--- src/rtl/clk_div_cfg_if.sv ---
// Purpose : configuration/enable bundle between a ratio requester and clk_div_cfg.
// Ports   : i_enable, i_cfg_valid, i_cfg_ratio[7:0] (and i_cfg_lock when CLK_DIV_CFG_LOCK_EN)
//           into the sequencer; o_cfg_ready, o_cfg_err, o_clk_en, o_div_ratio[7:0], o_busy out.
// Modports: slave = sequencer side, master = requester/driver side.
interface clk_div_cfg_if;
    logic       i_enable;
    logic       i_cfg_valid;
    logic [7:0] i_cfg_ratio;
`ifdef CLK_DIV_CFG_LOCK_EN
    logic       i_cfg_lock;
`endif
    logic       o_cfg_ready;
    logic       o_cfg_err;
    logic       o_clk_en;
    logic [7:0] o_div_ratio;
    logic       o_busy;

`ifdef CLK_DIV_CFG_LOCK_EN
    modport slave (
        input  i_enable, i_cfg_valid, i_cfg_ratio, i_cfg_lock,
        output o_cfg_ready, o_cfg_err, o_clk_en, o_div_ratio, o_busy
    );
    modport master (
        output i_enable, i_cfg_valid, i_cfg_ratio, i_cfg_lock,
        input  o_cfg_ready, o_cfg_err, o_clk_en, o_div_ratio, o_busy
    );
`else
    modport slave (
        input  i_enable, i_cfg_valid, i_cfg_ratio,
        output o_cfg_ready, o_cfg_err, o_clk_en, o_div_ratio, o_busy
    );
    modport master (
        output i_enable, i_cfg_valid, i_cfg_ratio,
        input  o_cfg_ready, o_cfg_err, o_clk_en, o_div_ratio, o_busy
    );
`endif
endinterface

--- src/rtl/clk_div_cfg.sv ---
// Purpose : ratio/enable sequencer for a clock divider; changes ratio or gates off only at period boundaries.
// Latency : accept->apply 1 cycle when idle, up to o_div_ratio+1 cycles running; disable->o_clk_en=0 up to o_div_ratio cycles.
// Backpr. : o_cfg_ready low while a ratio change is pending; requests then are ignored (no error).
//
// Ports: i_ref_clk (all logic on rising edge), i_rst_n (synchronous, active low),
//        cfg (clk_div_cfg_if.slave): enable level, valid/ready ratio request, error pulse,
//        divider controls o_clk_en / o_div_ratio, and o_busy while a change is pending.
// Optional: define CLK_DIV_CFG_LOCK_EN to add cfg.i_cfg_lock, which rejects every valid request.
module clk_div_cfg #(
    parameter logic [7:0] DEFAULT_RATIO = 8'd2,
    parameter logic [7:0] MIN_RATIO     = 8'd2
) (
    input  logic          i_ref_clk,
    input  logic          i_rst_n,
    clk_div_cfg_if.slave  cfg
);

    typedef enum logic [1:0] {
        IDLE = 2'd0,
        RUN  = 2'd1,
        PEND = 2'd2
    } state_t;

    state_t     state_q, state_d;
    logic [7:0] cnt_q,   cnt_d;
    logic [7:0] ratio_q, ratio_d;
    logic [7:0] pend_q,  pend_d;
    logic       err_q,   err_d;

    logic       ready;
    logic       xfer;
    logic       too_small;
    logic       locked;
    logic       legal;
    logic       boundary;

    // Ready is a pure function of the registered state, so it is glitch-free and
    // already settled at the start of each cycle.
    assign ready     = (state_q != PEND);
    assign xfer      = cfg.i_cfg_valid && ready;
    assign too_small = (cfg.i_cfg_ratio < MIN_RATIO);

`ifdef CLK_DIV_CFG_LOCK_EN
    assign locked    = cfg.i_cfg_lock;
`else
    assign locked    = 1'b0;
`endif

    assign legal     = xfer && !too_small && !locked;

    // Last reference cycle of the current divided period. The counter only runs
    // while the divider is enabled, which is exactly when state is not IDLE.
    assign boundary  = (state_q != IDLE) && (cnt_q == (ratio_q - 8'd1));

    always_comb begin
        state_d = state_q;
        cnt_d   = cnt_q;
        ratio_d = ratio_q;
        pend_d  = pend_q;
        err_d   = 1'b0;

        // A locked block rejects anything offered, even when not ready; otherwise
        // only an accepted transfer with an out-of-range ratio is rejected.
        if ((cfg.i_cfg_valid && locked) || (xfer && too_small)) begin
            err_d = 1'b1;
        end

        // Period counter: held at 0 while gated, wraps at the boundary.
        if (state_q == IDLE || boundary) begin
            cnt_d = 8'd0;
        end else begin
            cnt_d = cnt_q + 8'd1;
        end

        case (state_q)
            IDLE: begin
                // Divider is gated, so a new ratio can go straight out.
                if (legal) begin
                    ratio_d = cfg.i_cfg_ratio;
                end
                if (cfg.i_enable) begin
                    state_d = RUN;
                end
            end

            RUN: begin
                if (!cfg.i_enable && boundary) begin
                    // Gating off at the boundary; a request accepted in this same
                    // cycle can be applied immediately since the period just ended.
                    state_d = IDLE;
                    if (legal) begin
                        ratio_d = cfg.i_cfg_ratio;
                    end
                end else if (legal) begin
                    // Hold the request until the end of the current period, even if
                    // it equals the running ratio, so the counter restarts cleanly.
                    pend_d  = cfg.i_cfg_ratio;
                    state_d = PEND;
                end
            end

            PEND: begin
                if (boundary) begin
                    ratio_d = pend_q;
                    cnt_d   = 8'd0;
                    state_d = cfg.i_enable ? RUN : IDLE;
                end
            end

            default: begin
                state_d = IDLE;
                cnt_d   = 8'd0;
            end
        endcase
    end

    always_ff @(posedge i_ref_clk) begin
        if (!i_rst_n) begin
            state_q <= IDLE;
            cnt_q   <= 8'd0;
            ratio_q <= DEFAULT_RATIO;
            pend_q  <= 8'd0;
            err_q   <= 1'b0;
        end else begin
            state_q <= state_d;
            cnt_q   <= cnt_d;
            ratio_q <= ratio_d;
            pend_q  <= pend_d;
            err_q   <= err_d;
        end
    end

    assign cfg.o_cfg_ready = ready;
    assign cfg.o_cfg_err   = err_q;
    assign cfg.o_clk_en    = (state_q != IDLE);
    assign cfg.o_div_ratio = ratio_q;
    assign cfg.o_busy      = (state_q == PEND);

endmodule

--- src/flat_wrapper.sv ---
// flat-port wrapper written by rule: the top's interface ports become plain ports
module clk_div_cfg_flat 
#(
    parameter logic [7:0] DEFAULT_RATIO = 8'd2,
    parameter logic [7:0] MIN_RATIO     = 8'd2
)
  (i_ref_clk, i_rst_n, cfg_i_enable, cfg_i_cfg_valid, cfg_i_cfg_ratio, cfg_o_cfg_ready, cfg_o_cfg_err, cfg_o_clk_en, cfg_o_div_ratio, cfg_o_busy);
  clk_div_cfg_if cfg_i ();
  input  logic i_ref_clk;
  input  logic i_rst_n;
  input wire logic [$bits(cfg_i.i_enable)-1:0] cfg_i_enable;
  input wire logic [$bits(cfg_i.i_cfg_valid)-1:0] cfg_i_cfg_valid;
  input wire logic [$bits(cfg_i.i_cfg_ratio)-1:0] cfg_i_cfg_ratio;
  output wire logic [$bits(cfg_i.o_cfg_ready)-1:0] cfg_o_cfg_ready;
  output wire logic [$bits(cfg_i.o_cfg_err)-1:0] cfg_o_cfg_err;
  output wire logic [$bits(cfg_i.o_clk_en)-1:0] cfg_o_clk_en;
  output wire logic [$bits(cfg_i.o_div_ratio)-1:0] cfg_o_div_ratio;
  output wire logic [$bits(cfg_i.o_busy)-1:0] cfg_o_busy;
  assign cfg_i.i_enable = cfg_i_enable;
  assign cfg_i.i_cfg_valid = cfg_i_cfg_valid;
  assign cfg_i.i_cfg_ratio = cfg_i_cfg_ratio;
  assign cfg_o_cfg_ready = cfg_i.o_cfg_ready;
  assign cfg_o_cfg_err = cfg_i.o_cfg_err;
  assign cfg_o_clk_en = cfg_i.o_clk_en;
  assign cfg_o_div_ratio = cfg_i.o_div_ratio;
  assign cfg_o_busy = cfg_i.o_busy;
  clk_div_cfg #(.DEFAULT_RATIO(DEFAULT_RATIO), .MIN_RATIO(MIN_RATIO)) u_core (.i_ref_clk(i_ref_clk), .i_rst_n(i_rst_n), .cfg(cfg_i));
endmodule
--- config.mk ---
export PLATFORM = asap7
export DESIGN_NAME = clk_div_cfg_flat
export DESIGN_NICKNAME = d
export VERILOG_FILES = /design/src/rtl/clk_div_cfg_if.sv /design/src/rtl/clk_div_cfg.sv /design/src/flat_wrapper.sv
export SDC_FILE = /design/constraint.sdc
export NUM_CORES = 1
export LEC_CHECK = 0
export BUFFER_PORTS_ARGS = -buffer_cell BUFx2_ASAP7_75t_R
export CORE_AREA = 2.5 2.5 9 9.8
export CORNER = BC
export DETAILED_ROUTE_END_ITERATION = 10
export DIE_AREA = 0 0 11.5 12.3
export PLACE_DENSITY = 0.76
export RECOVER_POWER = 25
export SYNTH_ARGS = -nofsm -noshare
export SYNTH_HDL_FRONTEND = slang
export SYNTH_SLANG_ARGS = --single-unit
--- constraint.sdc ---
# times in ps, capacitances in fF
create_clock -name i_ref_clk -period 560 [get_ports i_ref_clk]
set_input_delay 56 -clock i_ref_clk [delete_from_list [all_inputs] [get_ports i_ref_clk]]
set_output_delay 56 -clock i_ref_clk [all_outputs]
set_load 2 [all_outputs]
### Word-level counts from Yosys, hierarchy flattened

Cells that the tools add are included.
Widths: inputs -> output; s select.

* shift operators: 0
* bitwise gates (word level): 1
* div/mod/pow operators: 0
* eq/ne operators: 8
* multiplexer cells: 14
* order comparisons: 1
* reductions and logical operators: 15
* $add $sub $neg: 2
* multiply operators: 0

Operator list (count)
* $mux 8: 5
* $pmux 8 s3: 1
* $pmux 8 s2: 1
* $reduce_and 3->1: 3
* $add 8x1->8 const B: 1
* $eq 8x8->1: 1
* $lt 8x2->1 const B: 1
* $mux 2: 4
* $sub 8x1->8 const B: 1
* $pmux 2 s3: 1
* $logic_and 1x1->1: 5
* $ne 2x1->1 const B: 2
* $ne 2x2->1 const B: 2
* $ne 3x1->1 const B: 1
* $reduce_bool 3->1: 1
* $eq 2x1->1 const B: 1
* $eq 2x2->1 const B: 1
* $logic_not 1->1: 2
* $logic_not 2->1: 1
* $mux 1: 2
* $reduce_bool 2->1: 1
* $reduce_or 2->1: 1
* $logic_or 1x1->1: 1
* $not 1->1: 1

* RAM bits: 0
* logic and storage cells: 46
* bits of input ports: 12
* bits in latches: 0
* output and inout port bits: 12
* bits in registers: 27
* ROM bits: 0
* memories kept: 0

### Logic depth before layout (Yosys ltp)

Gate-level depths: netlist of run 1.

* word-level depth: 7
* depth in mapped cells: 9
* mapped depth without buffers: 7

### Worst setup path after synthesis of run 1

OpenSTA, ideal clock, no wires.

* kind: reg-to-reg
* from: reg u_core.ratio_q[1] (netlist: u_core.cfg.o_div_ratio[1])
* to: reg u_core.ratio_q[1] (netlist: u_core.cfg.o_div_ratio[1])
* period minus slack after synthesis: 214.8 ps
* buffers on the path: 3
* library setup time: 14.7 ps
* data arrival time: 200.0 ps
* setup slack: 345.2 ps
* cell stages (with the launch flop): 10
* required time: 545.3 ps
* path through: DFFHQNx1 -> BUFx6f -> AND4x2 -> AND3x4 -> OR3x2 -> AOI221x1 -> BUFx6f -> BUFx12f -> OA211x2 -> AOI21x1

* cells in the longest elaborated chain, start to end: 6
* elaborated cells between the ends (all ways): 10
* classes of those cells: 1 x add/sub; 3 x eq/ne; 3 x mux; 3 x reduce/logical

RTL lines
* start, declared: RTL line clk_div_cfg.sv:26 `logic [7:0] ratio_q, ratio_d;`
* start signal, assigned: RTL line clk_div_cfg.sv:127 `ratio_q <= ratio_d;`
* $sub 8x1->8: RTL line clk_div_cfg.sv:53 `assign boundary = (state_q != IDLE) && (cnt_q == (ratio_q - 8'd1));`
* $eq 8x8->1: RTL line clk_div_cfg.sv:53
* $logic_and 1x1->1: RTL line clk_div_cfg.sv:53
* $logic_and 1x1->1: RTL line clk_div_cfg.sv:87 `if (!cfg.i_enable && boundary) begin`
* $ne 2x1->1 (no source line)
* $reduce_and 3->1 (no source line)

Parallel ways exist; a longest one is shown, timed or not. The select of a mux whose other input is x is not followed.
A chain may end at the register's enable or synchronous reset.

### Worst setup path after layout of run 1

* from: reg u_core.ratio_q[0] (netlist: u_core.cfg.o_div_ratio[0])
* to: reg u_core.pend_q[6]

* cells in the longest elaborated chain, start to end: 6

RTL lines
* $sub 8x1->8: RTL line clk_div_cfg.sv:53
* $eq 8x8->1: RTL line clk_div_cfg.sv:53
* $logic_and 1x1->1: RTL line clk_div_cfg.sv:53
* $logic_and 1x1->1: RTL line clk_div_cfg.sv:87
* $not 1->1 (no source line)
* $reduce_and 3->1 (no source line)
* end signal, assigned: RTL line clk_div_cfg.sv:128 `pend_q <= pend_d;`
* end, declared: RTL line clk_div_cfg.sv:27 `logic [7:0] pend_q, pend_d;`

No other way between the ends.

==> impl_metrics.py, run 1 <==
metrics = {
    "cts": {
        "clk_pin_slew_ps": 35,
        "cts_setup_buffers": 0,
        "tritoncts": "done",
        "numCtsBuffers": 3,
        "postCtsHoldBufs": 0,
        "cts_sinks": 27,
        "clock_path_buffers": 2,
        "cts_root_buf": "BUFx2",
        "htree_levels": 1,
        "clock_latency_ps": 38,
        "cts_resized": 0,
    },
    "setup_path": {
        "critPathTopFamily": "compound AO/OA/AOI/OAI gates",
        "required_ps": 586,
        "r2r_end": "u_core.pend_q[6]",
        "path_buf_inv": 0,
        "cp_max_fo": 20,
        "r2r_slack_ps": 250,
        "start_kind": "flop",
        "crit_path_top_delay_cell": "AOI221x1",
        "timing.rr.start": "u_core.cfg.o_div_ratio[0]",
        "crit_chain": "AND4x2, AND3x4, OR3x2, AOI221x1, AO21x1, AOI211x1",
        "max_stage_delay_ps": 80,
        "worstSetupPathType": "flop to flop",
        "r2r_cells": 6,
        "end_kind": "flop",
        "crit_arrival_ps": 336,
    },
    "pwr": {
        "swShare_pct": 29.9,
        "p_comb_share_pct": 25.6,
        "power.share.sequential_pct": 50.0,
        "pwr-share-clk_pct": 24.3,
        "ir_drop_uv": 1170,
        "pwr_density_cell_nw_per_um2": 6360,
        "intPower_w": 0.000120,
        "power_switching_w": 0.0000510,
        "leakagePower_nw": 15.9,
    },
    "finish": {
        "fillCellCount": 248,
        "drive_above_1_share_pct": 39.3,
        "syn_to_final_growth_pct": 9.73,
        "layout_commonest_cell": "DFFHQNx1",
        "fin_util_pct": 59.4,
        "nets": 209,
        "diodes": 0,
        "stdcell_count": 248,
        "most-common-layout-cells": "DFFHQNx1, BUFx2, NAND2x1",
    },
    "timing": {
        "period_needed_ps": 310,
        "rsz0062_at_grt": "no",
        "min_period_over_period_pct": 55.4,
        "maxSlewViolCount": 0,
        "fin_worst_skew_ps": 4.47,
        "finalHoldViolCount": 0,
        "worst_pin_slew_ps": 185,
        "max_freq_ghz": 3.22,
        "relSlewSlack_pct": 42.3,
        "setup-violations-final": 0,
        "finalSetupTns_ps": 0,
    },
    "synthesis": {
        "ys_ff_latch": 27,
        "syn_area_per_cell_sq_um": 0.136,
        "postSynthCellCount": 180,
        "yosysUniqueCellTypes": 35,
        "netlist_area_sq_um": 24.4,
        "ys.flop_type": "DFFHQNx1",
        "yosys_warnings": 1,
        "async_flop_share_pct": 0,
        "synth.yosys.seq_area_share_pct": 32.2,
        "synth_nets": 192,
    },
    "routing": {
        "firstDrtPassIters": 4,
        "vias_per_cell": 6.49,
        "wl_per_cell_um": 1.81,
        "drt-total-wl_um": 450,
        "drtIter0Drc": 43,
        "ant_nets": 0,
        "drcViolationCount": 0,
        "vias": 1609,
    },
    "grt": {
        "grt_pass1_wl_um": 734,
        "grt_max_degree": 22,
        "grt_pass1_vias": 1580,
        "grt_usage_pct": 3.84,
        "grt_overflow": 0,
    },
    "placement": {
        "dp_hpwl_um": 374,
        "port-buffer-count": 23,
        "place_inst": 244,
        "routabilityCongestion": 0.546,
    },
    "status": {
        "status": "finished clean",
    },
    "floorplanning": {
        "die_height_um": 12.3,
        "core_sq_um": 45.1,
        "die-area_sq_um": 141,
        "initial_utilization_pct": 54.2,
        "io_pins": 24,
        "die_x_um": 11.5,
        "placementRows": 26,
    },
    "run": {
        "drv_cap": 0,
    },
    "hold_path": {
        "min_to": "u_core.cfg.o_cfg_err",
        "hp-start": "cfg_i_cfg_valid",
        "hold_path_depth": 2,
        "hold_path.class": "input port to flop",
    },
}
Yosys cell counts (2+ instances only):
library cell	instances	share of area (%)
INVx1	13	2.3
AOI211x1	15	11
AOI21x1	3	1.4
AND2x2	11	3.9
OAI21x1	5	2.4
AO21x1	10	3.6
BUFx6f	3	1.8
AO221x1	2	1.2
OR3x1	7	2.5
BUFx2	4	1.2
NAND2x1	19	6.8
OA21x2	3	1.3
XOR2x2	6	3.9
XNOR2x2	3	2.0
BUFx3	3	1.1
DFFHQNx1	27	32
OA211x2	18	8.6
AND3x1	7	2.5
NOR2x1	3	1.1
OR2x2	3	1.1
how the worst max path moves through the flow:
| stage | startpoint | to | slack [ps] | cells after the start |
|---|---|---|---|---|
| floorplan | u_core.cfg.o_div_ratio[1] | u_core.cfg.o_div_ratio[1] | 345 | 9 |
| global placement | u_core.cfg.o_div_ratio[0] | u_core.cfg.o_div_ratio[0] | 260 | 6 |
| detailed placement | u_core.cfg.o_div_ratio[0] | u_core.cfg.o_div_ratio[2] | 256 | 6 |
| CTS | u_core.cfg.o_div_ratio[0] | u_core.pend_q[6] | 253 | 6 |
| global route | u_core.cfg.o_div_ratio[0] | u_core.pend_q[6] | 242 | 6 |
| finish | u_core.cfg.o_div_ratio[0] | u_core.pend_q[6] | 250 | 6 |
cell type report:
type	instances	area (sq um)	share of cell area [%]
Multi-Input combinational cell	127	14.6	54.5
Clock buffer	4	0.452	1.69
Sequential cell	27	7.87	29.4
Tap cell	52	1.52	5.66
Timing Repair Buffer	23	1.68	6.25
Inverter	15	0.685	2.56
power by group through the flow:
stage / combinational [W] / clock (W) / sequential (W)
floorplan: 0.0000419 / 0 / 0.0000863
global placement: 0.0000434 / 0 / 0.0000881
detailed placement: 0.0000439 / 0 / 0.0000883
CTS: 0.0000441 / 0.0000421 / 0.0000854
global route: 0.0000459 / 0.0000438 / 0.0000858
finish: 0.0000437 / 0.0000415 / 0.0000854
registers in the layout, summed over array words and instances (netlist names):
name	flops
u_core.cfg.o_cfg_err	1
u_core.cfg.o_div_ratio	8
u_core.cnt_q	8
u_core.pend_q	8
u_core.state_q	2
through the flow:
stage | instance area (sq um) | worst slack (ps) | hold slack [ps] | power (W)
after floorplan | 24.4 | 345 | 40.6 | 0.000128
after global placement | 26.4 | 260 | 41.9 | 0.000131
after detailed placement | 26.4 | 256 | 41.7 | 0.000132
after CTS | 26.8 | 253 | 26.6 | 0.000172
after global routing | 26.8 | 242 | 25.7 | 0.000176
final | 26.8 | 250 | 27.9 | 0.000171
kinds of logic (layout without fill, tap and decap cells):
group | count (synthesis) | in the layout | share of synthesized area (%)
xor gates and xnor gates | 10 | 10 | 6.62
DFF | 27 | 27 | 32.2
and+or+nand+nor | 59 | 59 | 22.7
AOI/OAI and AO/OA | 58 | 58 | 30.4
buffers and inverters | 26 | 42 | 8.00
per-layer routing:
metal / global-route usage, % / up-vias / wire length (um)
M4: 2.04 / 16 / 41
M1: - / 669 / -
M6: 0 / 0 / 0
M5: 1.36 / 0 / 21
M2: 7.08 / 874 / 158
M3: 8.13 / 50 / 229
M7: 0 / - / 0
Power figures use the tool's default switching activity.
==> inputs of run 2 (changes only) <==
==> constraint.sdc (replaced) <==
# times in ps, capacitances in fF
create_clock -name i_ref_clk -period 300 [get_ports i_ref_clk]
set_input_delay 30 -clock i_ref_clk [delete_from_list [all_inputs] [get_ports i_ref_clk]]
set_output_delay 30 -clock i_ref_clk [all_outputs]
set_load 2 [all_outputs]
==> impl_metrics.py, run 2 (synthesis gave the netlist of run 1 again) <==
metrics = {
    "status": {
        "status": "finished clean",
    },
    "pwr": {
        "pwr_density_cell_nw_per_um2": 11900,
        "leakagePower_nw": 16.0,
        "ir_drop_uv": 2470,
        "power.total_w": 0.000321,
    },
    "placement": {
        "routabilityCongestion": 0.521,
        "dp_hpwl_um": 378,
        "post_dp_cell_area_sq_um": 26.5,
        "port-buffer-count": 23,
        "dp_slack_ps": 54.6,
    },
    "cts": {
        "tritoncts": "done",
        "cts_resized": 0,
        "cts_root_buf": "BUFx2",
        "cts_setup_buffers": 0,
        "clock_latency_ps": 39,
        "numCtsBuffers": 3,
        "cts_sinks": 27,
        "clk_pin_slew_ps": 33,
        "htree_levels": 1,
        "postCtsHoldBufs": 0,
        "clock_path_buffers": 2,
    },
    "grt": {
        "grt_pass1_wl_um": 720,
        "grt_pass1_vias": 1591,
        "grt_overflow": 0,
        "grt_max_degree": 22,
        "grt_usage_pct": 3.84,
    },
    "setup_path": {
        "timing.rr.start": "u_core.cfg.o_div_ratio[0]",
        "crit_chain": "AND4x2, AND3x4, OR3x2, AOI221x1, BUFx3, OA211x2, AOI21x1",
        "start_kind": "flop",
        "r2r_end": "u_core.cfg.o_div_ratio[1]",
        "r2r_slack_ps": 53,
        "path_buf_inv": 1,
        "max_stage_delay_ps": 61,
        "end_kind": "flop",
        "crit_end": "u_core.cfg.o_div_ratio[1]",
        "r2r_cells": 7,
        "required_ps": 330,
        "crit_path_top_delay_cell": "DFFHQNx1",
        "critPathTopFamily": "simple AND/OR/NAND/NOR gates",
        "crit_path_start": "u_core.cfg.o_div_ratio[0]",
        "cp_max_fo": 14,
        "cp_num_cells": 7,
        "worstSetupPathType": "flop to flop",
        "crit_arrival_ps": 278,
    },
    "finish": {
        "regArea_sq_um": 7.87,
        "nets": 210,
        "final_area_sq_um": 26.9,
        "syn_to_final_growth_pct": 10.1,
        "multiInputGateArea_sq_um": 14.6,
        "most-common-layout-cells": "DFFHQNx1, BUFx2, NAND2x1",
        "layout_commonest_cell": "DFFHQNx1",
        "drive_above_1_share_pct": 39.6,
        "diodes": 0,
        "fillCellCount": 247,
    },
    "timing": {
        "setup_ws_ps": 52.6,
        "setup-violations-final": 0,
        "finalHoldViolCount": 0,
        "finalSetupTns_ps": 0,
        "min_period_over_period_pct": 82.5,
        "fin_worst_skew_ps": 3.98,
        "rsz0062_at_grt": "no",
        "relSlewSlack_pct": 76.5,
        "period_needed_ps": 247,
        "worst_pin_slew_ps": 75.1,
        "maxSlewViolCount": 0,
        "max_freq_ghz": 4.04,
    },
    "run": {
        "drv_cap": 0,
    },
    "floorplanning": {
        "initial_utilization_pct": 54.2,
        "io_pins": 24,
        "die_height_um": 12.3,
        "placementRows": 26,
        "die_x_um": 11.5,
        "die-area_sq_um": 141,
        "core_sq_um": 45.1,
    },
    "routing": {
        "drcViolationCount": 0,
        "firstDrtPassIters": 3,
        "drtIter0Drc": 56,
        "vias": 1610,
        "vias_per_cell": 6.47,
        "ant_nets": 0,
        "drt-total-wl_um": 454,
        "wl_per_cell_um": 1.82,
    },
    "hold_path": {
        "hold_path.class": "input port to flop",
    },
}
==> run 2: area by class of cell <==
| type | count | share of cell area, % |
|---|---|---|
| clock buffer | 4 | 1.68 |
| inverter | 15 | 2.55 |
| multi-input combinational | 127 | 54.3 |
| sequential | 27 | 29.3 |
| tap | 52 | 5.64 |
| timing repair buffer | 24 | 6.56 |
==> run 2: power breakdown <==
part           switching [W]  internal, W
clock              0.0000422    0.0000365
sequential         0.0000110     0.000148
combinational      0.0000436    0.0000390
==> run 2: how the worst min path moves through the flow <==
stage	slack, ps	cells after the start	end	startpoint
CTS	3	2	u_core.cfg.o_cfg_err	cfg_i_cfg_valid
detailed placement	42	1	u_core.pend_q[6]	u_core.pend_q[6]
global route	0.6	2	u_core.cfg.o_cfg_err	cfg_i_cfg_valid
floorplan	30	1	u_core.cfg.o_cfg_err	cfg_i_cfg_valid
global placement	42	1	u_core.pend_q[5]	u_core.pend_q[5]
finish	2	2	u_core.cfg.o_cfg_err	cfg_i_cfg_valid
==> run 2: metrics by stage <==
step / std cells / hold slack [ps] / utilization (%)
2_1_floorplan: 180 / 30.1 / -
3_3_place_gp: 245 / 41.6 / 58.7
3_5_place_dp: 245 / 41.9 / 58.7
4_1_cts: 249 / 2.61 / 59.7
5_1_grt: 249 / 0.577 / 59.6
6_report: 249 / 2.48 / 59.6
==> run 2: routing by layer <==
layer	wire length (um)	global-route usage, %
M5	22	1.36
M7	0	0
M4	40	1.62
M3	231	8.45
M2	159	7.08
M6	0	0
